`src/rtl/bcd_count_pkg.sv`:
```
// Shared types and helpers for the cascaded BCD counter controller.
// Holds the FSM state type, digit constants and the chain increment model.
package bcd_count_pkg;

    localparam int unsigned BCD_W      = 4;
    localparam int unsigned MAX_DIGITS = 8;
    localparam logic [3:0]  BCD_MAX    = 4'd9;

    typedef enum logic [1:0] {
        IDLE = 2'd0,
        RUN  = 2'd1,
        HOLD = 2'd2,
        DONE = 2'd3
    } state_t;

    typedef struct packed {
        logic        wrap;
        logic [31:0] value;
    } bcd_inc_t;

    // Next value of a chain of 'digits' decades; digits above 'digits' pass through.
    function automatic bcd_inc_t bcd_inc_chain(input logic [31:0] cnt,
                                               input int unsigned digits);
        bcd_inc_t r;
        logic     carry;
        r.value = cnt;
        carry   = 1'b1;
        for (int unsigned k = 0; k < MAX_DIGITS; k++) begin
            if (k < digits && carry) begin
                if (cnt[k*BCD_W +: BCD_W] == BCD_MAX) begin
                    r.value[k*BCD_W +: BCD_W] = '0;
                end else begin
                    r.value[k*BCD_W +: BCD_W] = cnt[k*BCD_W +: BCD_W] + 4'd1;
                    carry = 1'b0;
                end
            end
        end
        r.wrap = carry;
        return r;
    endfunction

endpackage

```
`src/rtl/bcd_digit.sv`:
```
// One decade counter digit: synchronous clear, enable-gated increment,
// terminal-count flag when the digit holds 9.
module bcd_digit
    import bcd_count_pkg::*;
(
    input  logic       clk,
    input  logic       rst,
    input  logic       en,
    input  logic       clr,
    output logic [3:0] q,
    output logic       tc
);

    always_ff @(posedge clk or posedge rst) begin
        if (rst) begin
            q <= '0;
        end else if (clr) begin
            q <= '0;
        end else if (en) begin
            q <= (q == BCD_MAX) ? 4'd0 : q + 4'd1;
        end
    end

    assign tc = (q == BCD_MAX);

endmodule

```
`src/rtl/bcd_count_ctrl.sv`:
```
// Run/hold/clear sequencer for a chain of decade digits with a prescaled
// count tick, programmable BCD terminal value and sticky wrap flag.
module bcd_count_ctrl
    import bcd_count_pkg::*;
#(
    parameter int DIGITS   = 4,
    parameter int PRESCALE = 10
) (
    input  logic                clk,
    input  logic                rst,
    input  logic                start,
    input  logic                stop,
    input  logic                clear,
    input  logic [4*DIGITS-1:0] limit,
    output logic [4*DIGITS-1:0] count,
    output logic                busy,
    output logic                done,
    output logic                overflow
);

    localparam int PW = (PRESCALE > 1) ? $clog2(PRESCALE) : 1;
    localparam logic [PW-1:0] PMAX = PW'(PRESCALE - 1);

    state_t            state, state_nxt;
    logic [PW-1:0]     presc;
    logic [DIGITS-1:0] tc, en;
    logic              tick, carry_out, match;
    bcd_inc_t          nxt;

    assign tick = (state == RUN) && !clear && !stop && (presc == PMAX);

    always_comb begin
        en[0] = tick;
        for (int unsigned k = 1; k < DIGITS; k++) begin
            en[k] = en[k-1] & tc[k-1];
        end
    end

    assign carry_out = en[DIGITS-1] & tc[DIGITS-1];

    genvar g;
    generate
        for (g = 0; g < DIGITS; g++) begin : g_digit
            bcd_digit u_digit (
                .clk (clk),
                .rst (rst),
                .en  (en[g]),
                .clr (clear),
                .q   (count[g*4 +: 4]),
                .tc  (tc[g])
            );
        end
    endgenerate

    // The ripple carry-out of the digit chain and the chain model must agree
    // on a wrap; a limit digit above 9 can never equal a real digit.
    assign nxt   = bcd_inc_chain(32'(count), DIGITS);
    assign match = (nxt.value == 32'(limit)) && (nxt.wrap == carry_out);

    always_comb begin
        state_nxt = state;
        if (clear) begin
            state_nxt = IDLE;
        end else begin
            case (state)
                IDLE:    if (start && !stop) state_nxt = RUN;
                RUN:     if (stop) state_nxt = HOLD;
                         else if (tick && match) state_nxt = DONE;
                HOLD:    if (start && !stop) state_nxt = RUN;
                DONE:    if (start) state_nxt = RUN;
                default: state_nxt = IDLE;
            endcase
        end
    end

    always_ff @(posedge clk or posedge rst) begin
        if (rst) begin
            state    <= IDLE;
            presc    <= '0;
            busy     <= 1'b0;
            done     <= 1'b0;
            overflow <= 1'b0;
        end else begin
            state <= state_nxt;
            busy  <= (state_nxt == RUN);
            done  <= tick && match;
            if (clear) begin
                presc    <= '0;
                overflow <= 1'b0;
            end else begin
                if (state == RUN && !stop) begin
                    presc <= (presc == PMAX) ? '0 : presc + 1'b1;
                end
                if (carry_out) begin
                    overflow <= 1'b1;
                end
            end
        end
    end

endmodule
```
`config.mk`:
```
export PLATFORM = asap7
export DESIGN_NAME = bcd_count_ctrl
export DESIGN_NICKNAME = d
export VERILOG_FILES = /design/src/rtl/bcd_count_pkg.sv /design/src/rtl/bcd_digit.sv /design/src/rtl/bcd_count_ctrl.sv
export SDC_FILE = /design/constraint.sdc
export NUM_CORES = 1
export LEC_CHECK = 0
export ABC_AREA = 1
export BUFFER_PORTS_ARGS = -buffer_cell BUFx2_ASAP7_75t_R
export CAP_MARGIN = 20
export CORE_MARGIN = 1.2
export CORE_UTILIZATION = 45
export CORNER = BC
export DETAILED_ROUTE_END_ITERATION = 7
export PLACE_DENSITY = 0.74
export SYNTH_ARGS = -nofsm -noshare
export SYNTH_HDL_FRONTEND = slang
export SYNTH_SLANG_ARGS = --single-unit
```
`constraint.sdc`:
```
# times in ps, capacitances in fF
create_clock -name clk -period 660 [get_ports clk]
set_input_delay 66 -clock clk [delete_from_list [all_inputs] [get_ports clk]]
set_output_delay 66 -clock clk [all_outputs]
set_load 1 [all_outputs]
```
==> impl_metrics.yaml, run 1 <==
die:
  start_util_pct: 46.0
  core_area_um2: 85.3
  dieHeight_um: 11.7
  io_pins: 40
  die_x_um: 11.7
  dieArea_um2: 138
  row_count: 34
timing:
  tightest_slew_ps: 165
  finalHoldViolations: 0
  setup_viol: 0
  period_needed_ps: 328
  fin_crit_sh_pct: 49.7
  worst_slack_ps: 332
  clock_skew_ps: 3.21
  rsz0062_at_grt: "no"
  max-slew-margin-rel_pct: 48.6
  fmax_mhz: 3050
  finalSetupTns_ps: 0
  slew_violations: 0
worst_hold_path:
  min_path_type: "in2reg"
  min_path_cells: 2
grt:
  grt_pass1_vias: 2677
  grt_max_degree: 26
  grt_usage_pct: 6.85
  grt_overflow: 0
  grt_pass1_wl_mm: 1.24
routing:
  antenna_left: 0
  dr.first_iter.drc_count: 47
  viasPerCell: 6.25
  routedWlPerCell_um: 1.68
  first_pass_iters: 2
  vias: 2814
  drc: 0
  routed_wirelength_um: 754
worst_setup_path:
  critPathRequiredTime_ps: 688
  critPathKind: "reg2reg"
  crit_fanout: 12
  endpoint_kind: "register"
  cp.arrival_ps: 356
  reg2regPathDepth: 12
  critPathLaunchType: "register"
clocking:
  cts_tree: "built"
  cts_hold_buf: 0
  cts.sinks: 25
  cts_max_path_buffers: 2
  cts_root_buf: "BUFx2"
  cts_resized: 0
  cts_buffers: 3
  postCtsSetupRepairBufs: 0
  clk_latency_ps: 38
  clk_pin_slew_ps: 34
  htreeDepth: 1
synthesis:
  syn_inst: 325
  synth_async_sr_flop_share_pct: 100
  syn_avg_cell_area_um2: 0.121
  ys_warn_count: 1
  netlist_area_um2: 39.2
  ys_ff_latch: 25
  ys_seq_area_share_pct: 24.2
  synthDistinctLibCells: 33
  synth-main-ff-cell: "DFFASRHQNx1"
placement:
  dp_cells: 446
  dp_hpwl_um: 621
  io_buffers: 39
  dp_slack_ps: 339
  gp_congestion: 0.557
flow_run:
  maxCapViolCount: 0
pwr:
  pwr_density_cell_nw_per_um2: 1800
  max-vdd-ir-drop_v: 0.000776
  power_leakage_nw: 24.9
finish:
  nNetsFinal: 404
  finalNonFillerCells: 450
  multiInputGateArea_um2: 25.8
  antenna_cells: 0
  layout-drive-gt1-share_pct: 26.7
  seq_area_um2: 9.48
  area_growth_pct: 12.9
  fillCellCount: 482
status:
  status: "finished, final reports clean"
[critical path, cell delays in order, from the launching register on]
cell and delay [ps]:
DFFASRHQNx1 78, NOR2x1 30, NAND2x2 37, NOR2x2 36, NAND2x2 25, NAND2x1 13, INVx1 9, NOR2x1 13
XOR2x2 29, NOR3x2 12, AOI21x1 10, OAI21x1 11, NOR2x2 8
[registers in the layout, indices dropped and copies added, names as in the netlist]
name,flops
busy,1
done,1
g_digit.u_digit.q,16
overflow,1
presc,4
state,2
[path summary, 6_finish.rpt]
| check | from | endpoint | slack [ps] |
|---|---|---|---|
| worst max-delay path | g_digit[0].u_digit.q[0]$_DFFE_PP0P_ | busy$_DFF_PP0_ | 332 |
| worst min-delay path | clear | state[1]$_DFF_PP0_ | 43 |
| worst max register to register | g_digit[0].u_digit.q[0]$_DFFE_PP0P_ | busy$_DFF_PP0_ | 332 |
| worst min register to register | presc[0]$_DFFE_PP0P_ | presc[0]$_DFFE_PP0P_ | 52 |
| max in group asynchronous | rst | done$_DFF_PP0_ | 568 |
| min in group asynchronous | rst | g_digit[2].u_digit.q[1]$_DFFE_PP0P_ | 63 |
[layout by cell type, fill, tap and decap left out, types with 2 or more instances in the layout]
master / synthesis / routed
AO21x1: 12 / 12
DFFASRHQNx1: 25 / 25
INVx1: 51 / 51
INVx2: 3 / 3
NAND3x1: 12 / 12
XNOR2x2: 3 / 3
AO32x1: 12 / 12
INVx4: 2 / 2
AND2x4: 2 / 2
NOR2x2: 6 / 6
AND3x1: 5 / 5
NAND2x2: 8 / 8
NOR3x1: 5 / 5
NOR2x1: 39 / 39
BUFx2: 3 / 43
AND2x2: 12 / 12
OAI21x1: 26 / 26
NAND2x1: 50 / 50
TIEHIx1: 1 / 25
AOI21x1: 14 / 14
XOR2x2: 18 / 18
[synth_stat cells (3+ instances only)]
master       instances  share of area, %
AND2x2              12               2.7
AND3x1               5               1.1
AO21x1              12               2.7
AO32x1              12               3.6
AOI21x1             14               4.2
BUFx2                3              0.56
BUFx6f               4               1.5
DFFASRHQNx1         25                24
INVx1               51               5.7
INVx2                3              0.45
NAND2x1             50                11
NAND2x2              8               3.0
NAND3x1             12               4.9
NOR2x1              39               8.7
NOR2x2               6               2.2
NOR3x1               5               2.0
OAI21x1             26               7.7
XNOR2x2              3               1.2
XOR2x2              18               7.4
[cell type report]
cell class | count | share of cell area, %
sequential | 25 | 21.4
clock buffer | 4 | 0.659
multi-input combinational | 231 | 58.2
inverter | 58 | 6.32
tie | 25 | 2.47
timing repair buffer | 39 | 6.42
tap | 68 | 4.48
[per-layer routing]
| metal | global-route usage (%) | part of all wire (%) | wire [µm] | vias up |
|---|---|---|---|---|
| M4 | 1.87 | 9.2 | 69 | 28 |
| M1 | - | - | - | 1117 |
| M6 | 0 | 0 | 0 | 0 |
| M2 | 15.2 | 38 | 283 | 1538 |
| M7 | 0 | 0 | 0 | - |
| M3 | 14.4 | 50 | 377 | 131 |
| M5 | 1.60 | 3.1 | 23 | 0 |
[power breakdown]
group / total (mW) / internal, mW / switching [mW]
sequential: 0.0322 / 0.0316 / 0.000532
combinational: 0.0202 / 0.00754 / 0.0126
clock: 0.0272 / 0.00818 / 0.0190
total: 0.0796 / 0.0474 / 0.0322
[per-stage QoR]
step / total power, mW / hold slack (ps) / cell area (µm²) / util (%)
after floorplan: 0.0486 / 49.8 / 40.3 / -
after global placement: 0.0532 / 50.4 / 44.0 / 51.6
after detailed placement: 0.0534 / 51.6 / 44.0 / 51.6
after CTS: 0.0797 / 43.4 / 44.3 / 51.9
after global routing: 0.0827 / 42.1 / 44.3 / 51.9
final: 0.0796 / 43.2 / 44.3 / 51.9
[cells by family (layout without fill, tap and decap cells)]
group                  count (synthesis)  count (layout)  synth area share, %
other                                  1              25                0.112
buffers and inverters                 68             101                 9.93
AND/OR/NAND/NOR                      143             143                 38.1
flip-flops                            25              25                 24.2
XOR/XNOR                              21              21                 8.59
AO/OA/AOI/OAI                         67              67                 19.1
No activity file was read; power rests on OpenSTA's default activity.
==> run 2: changes to the inputs <==
==> constraint.sdc (replaced) <==
# times in ps, capacitances in fF
create_clock -name clk -period 325 [get_ports clk]
set_input_delay 32.5 -clock clk [delete_from_list [all_inputs] [get_ports clk]]
set_output_delay 32.5 -clock clk [all_outputs]
set_load 1 [all_outputs]
==> impl_metrics.yaml, run 2 (synthesized netlist as in run 1, its figures left out) <==
clocking:
  clk_pin_slew_ps: 35
  cts_root_buf: "BUFx2"
  postCtsSetupRepairBufs: 0
  cts_buffers: 3
  htreeDepth: 1
  cts_max_path_buffers: 2
  cts.sinks: 25
  cts_resized: 0
  clk_latency_ps: 38
  cts_tree: "built"
  cts_hold_buf: 0
worst_setup_path:
  slowest_delay_ps: 69
  crit_fanout: 12
  critPathLaunchType: "register"
  critPathRequiredTime_ps: 354
  critPathTopFamily: "simple AND/OR/NAND/NOR gates"
  cp_num_buf_inv: 1
  crit_path_cell_trace: "NOR2x2, NAND2x2, NOR2x2, NAND2x2, NAND2x1, INVx1, NOR2x1, XOR2x2, NOR3x2, AOI21x1, OAI21x1, NOR2x2"
  cp.arrival_ps: 313
  critPathKind: "reg2reg"
  slowest_stage: "DFFASRHQNx1"
  endpoint_kind: "register"
  path_common_cell: "NOR2x2"
finish:
  area_growth_pct: 13.8
  largest_register_ffs: 16
  nNetsFinal: 406
  layout-drive-gt1-share_pct: 27.1
  antenna_cells: 0
  final_common_cell: "INVx1"
  finalNonFillerCells: 452
  layout_common_cells: "INVx1, NAND2x1, BUFx2"
  top_register: "g_digit.u_digit.q"
  top_regs: "g_digit.u_digit.q (16), presc (4), state (2)"
die:
  start_util_pct: 46.0
  io_pins: 40
  core_area_um2: 85.3
  dieArea_um2: 138
  die_x_um: 11.7
  dieHeight_um: 11.7
  row_count: 34
timing:
  finalSetupTns_ps: 0
  max-slew-margin-rel_pct: 48.4
  period_needed_ps: 284
  rsz0062_at_grt: "no"
  slew_violations: 0
  setup_viol: 0
  tightest_slew_ps: 165
  clock_skew_ps: 2.99
  fmax_mhz: 3520
  fin_crit_sh_pct: 87.4
  finalHoldViolations: 0
grt:
  grt_overflow: 0
  grt_usage_pct: 7.13
  grt_pass1_wl_mm: 1.28
  grt_max_degree: 26
  grt_pass1_vias: 2711
placement:
  dp_cells: 448
  gp_congestion: 0.550
  io_buffers: 39
  dp_hpwl_um: 647
worst_hold_path:
  min_path_type: "in2reg"
routing:
  viasPerCell: 6.23
  dr_wl_m3_um: 396
  drt-m2-wl_um: 306
  routedWlPerCell_um: 1.72
  drc: 0
  antenna_left: 0
  vias: 2815
  first_pass_iters: 2
  routed-wl-m4_um: 53
  routed_wirelength_um: 779
  dr.first_iter.drc_count: 36
pwr:
  max-vdd-ir-drop_v: 0.00160
  pwr_density_cell_nw_per_um2: 4020
  power_leakage_nw: 25.4
flow_run:
  maxCapViolCount: 0
status:
  status: "finished, final reports clean"
[run 2: cell count changes in the layout (fill, tap and decap cells not counted)]
cell / change
BUFx12: +1
BUFx2: -1
BUFx3: +2
[run 2: power by group]
part | internal, mW | switching (mW) | total [mW]
clock | 0.0338 | 0.0393 | 0.0730
sequential | 0.0643 | 0.00110 | 0.0654
combinational | 0.0153 | 0.0257 | 0.0411
total | 0.113 | 0.0661 | 0.179
[run 2: layout make-up]
type                            count  area (µm²)
Clock buffer                        4       0.452
Multi-Input combinational cell    231        25.8
Tap cell                           68        1.98
Timing Repair Buffer               41        3.02
Fill cell                         496        40.6
Tie cell                           25        1.09
Sequential cell                    25        9.48
Inverter                           58        2.80
[run 2: worst paths after layout]
path | start | endpoint | slack [ps] | cells after the start
worst max-delay path | g_digit[1].u_digit.q[0]$_DFFE_PP0P_ | busy$_DFF_PP0_ | 41 | 12
worst min-delay path | clear | state[1]$_DFF_PP0_ | 10 | 2
worst max register to register | g_digit[1].u_digit.q[0]$_DFFE_PP0P_ | busy$_DFF_PP0_ | 41 | 12
worst min register to register | presc[0]$_DFFE_PP0P_ | presc[0]$_DFFE_PP0P_ | 52 | 1
max in group asynchronous | rst | busy$_DFF_PP0_ | 268 | 2
min in group asynchronous | rst | presc[3]$_DFFE_PP0P_ | 30 | 2
[run 2: per-stage QoR]
stage	power, mW	hold WS (ps)	setup WS, ps	utilization [%]	area [µm²]
after floorplan	0.0986	45.2	80.4	-	40.3
after global placement	0.108	50.8	50.7	51.8	44.2
after detailed placement	0.109	51.4	46.0	51.8	44.2
after CTS	0.180	9.97	42.7	52.3	44.6
after global routing	0.185	10.6	30.9	52.3	44.6
final	0.179	10.0	40.8	52.3	44.6
[run 2: layer usage]
layer  GRT usage, %  vias up  part of all wire (%)
M2             17.0     1543                    39
M6                0        0                     0
M1                -     1121                     -
M5             1.45        0                   3.0
M4             1.32       24                   6.8
M7                0        -                     0
M3             14.7      127                    51
[run 2: worst register-to-register path, stage by stage (launching register included)]
cell and delay, ps:
DFFASRHQNx1 69, NOR2x2 17, NAND2x2 21, NOR2x2 31, NAND2x2 29, NAND2x1 14, INVx1 10, NOR2x1 13
XOR2x2 29, NOR3x2 13, AOI21x1 10, OAI21x1 11, NOR2x2 8
==> run 3: changes to the inputs <==
--- a/config.mk
+++ b/config.mk
@@ -13,6 +13,7 @@
 export CORNER = BC
 export DETAILED_ROUTE_END_ITERATION = 7
 export PLACE_DENSITY = 0.74
+export REMOVE_ABC_BUFFERS = 1
 export SYNTH_ARGS = -nofsm -noshare
 export SYNTH_HDL_FRONTEND = slang
 export SYNTH_SLANG_ARGS = --single-unit
==> impl_metrics.yaml, run 3 (synthesized netlist as in run 1, its figures left out) <==
die:
  row_count: 34
  start_util_pct: 46.0
  io_pins: 40
  die_x_um: 11.7
  dieArea_um2: 138
  core_area_um2: 85.3
  dieHeight_um: 11.7
routing:
  first_pass_iters: 2
  dr.first_iter.drc_count: 31
  routed_wirelength_um: 757
  drc: 0
  routedWlPerCell_um: 1.67
  vias: 2836
  viasPerCell: 6.27
  antenna_left: 0
timing:
  whs_ps: 8.27
  period_needed_ps: 286
  fmax_mhz: 3500
  slew_violations: 0
  fin_crit_sh_pct: 88.0
  finalHoldViolations: 0
  worst_slack_ps: 39.1
  finalSetupTns_ps: 0
  max-slew-margin-rel_pct: 49.8
  tightest_slew_ps: 161
  rsz0062_at_grt: "no"
  clock_skew_ps: 5.79
  setup_viol: 0
pwr:
  clkPwrFrac_pct: 34.6
  p_sw_mw: 0.0679
  power_leakage_nw: 25.2
  p_int_mw: 0.0945
  max-vdd-ir-drop_v: 0.00160
  pwr_density_cell_nw_per_um2: 3650
  p_sw_share_pct: 41.8
  p_comb_share_pct: 25.2
  seq_power_share_pct: 40.2
worst_setup_path:
  critPathKind: "reg2reg"
  critPathLaunchType: "register"
  crit_fanout: 12
  cp.arrival_ps: 312
  endpoint_kind: "register"
  critPathRequiredTime_ps: 351
clocking:
  htreeDepth: 1
  cts_buffers: 3
  clk_pin_slew_ps: 38
  cts_max_path_buffers: 2
  cts_tree: "built"
  cts_root_buf: "BUFx2"
  cts_resized: 0
  cts_hold_buf: 0
  cts.sinks: 25
  postCtsSetupRepairBufs: 0
  clk_latency_ps: 41
grt:
  grt_max_degree: 26
  grt_pass1_wl_mm: 1.26
  grt_usage_pct: 7.00
  grt_pass1_vias: 2744
  grt_overflow: 0
placement:
  io_buffers: 39
  dp_hpwl_um: 637
  dp_cells: 448
  gp_congestion: 0.567
  dp_slack_ps: 48.0
finish:
  antenna_cells: 0
  final_common_cell: "INVx1"
  nNetsFinal: 406
  seq_area_um2: 9.48
  final_core_util_pct: 52.2
  fillCellCount: 491
  layout_common_cells: "INVx1, NAND2x1, BUFx2"
  top_regs: "g_digit.u_digit.q (16), presc (4), state (2)"
  largest_register_ffs: 16
  finalNonFillerCells: 452
  multiInputGateArea_um2: 25.8
  area_growth_pct: 13.4
  top_register: "g_digit.u_digit.q"
  layout-drive-gt1-share_pct: 27.1
worst_hold_path:
  min_path_type: "in2reg"
status:
  status: "finished, final reports clean"
flow_run:
  maxCapViolCount: 0
run 3: layer usage:
| layer | up-vias | part of all wire, % | wire length [µm] | GRT usage (%) |
|---|---|---|---|---|
| M5 | 0 | 2.5 | 19 | 1.54 |
| M1 | 1122 | - | - | - |
| M7 | - | 0 | 0 | 0 |
| M3 | 115 | 52 | 396 | 15.2 |
| M2 | 1574 | 39 | 296 | 15.3 |
| M4 | 25 | 5.9 | 45 | 1.61 |
| M6 | 0 | 0 | 0 | 0 |
run 3: cell type report:
class	instances	area share, %
tie cells	25	2.46
clock buffers	3	0.492
repair buffers	41	6.79
well taps	68	4.46
multi-input cells	231	58.0
inverters	58	6.30
flip-flops and latches	25	21.3
clock inverters	1	0.197
run 3: power by group through the flow:
stage | Clock (mW) | Sequential [mW] | Combinational (mW)
floorplan | 0 | 0.0674 | 0.0292
global placement | 0 | 0.0675 | 0.0406
detailed placement | 0 | 0.0675 | 0.0408
CTS | 0.0566 | 0.0654 | 0.0409
global route | 0.0592 | 0.0654 | 0.0432
finish | 0.0562 | 0.0654 | 0.0409
run 3: stage by stage:
step / area [µm²] / power [mW]
floorplan: 39.2 / 0.0966
finish: 44.5 / 0.162
CTS: 44.5 / 0.163
global placement: 44.2 / 0.108
detailed placement: 44.2 / 0.108
global route: 44.5 / 0.168
run 3: path summary, 6_finish.rpt:
path | from | end | slack (ps) | depth (start not counted)
worst max-delay path | g_digit[0].u_digit.q[1]$_DFFE_PP0P_ | busy$_DFF_PP0_ | 39 | 12
worst min-delay path | clear | state[1]$_DFF_PP0_ | 8 | 2
worst max register to register | g_digit[0].u_digit.q[1]$_DFFE_PP0P_ | busy$_DFF_PP0_ | 39 | 12
worst min register to register | presc[3]$_DFFE_PP0P_ | presc[3]$_DFFE_PP0P_ | 53 | 2
max in group asynchronous | rst | state[1]$_DFF_PP0_ | 269 | 2
min in group asynchronous | rst | presc[3]$_DFFE_PP0P_ | 25 | 2
run 3: critical path: stages (launching register included):
cell         delay, ps
DFFASRHQNx1         67
AND2x2              31
NAND2x2             12
NOR2x2              26
NAND2x2             25
NAND2x1             13
INVx1               10
NOR2x1              13
XOR2x2              29
NOR3x2              12
AOI21x1             10
OAI21x1             11
NOR2x2               7
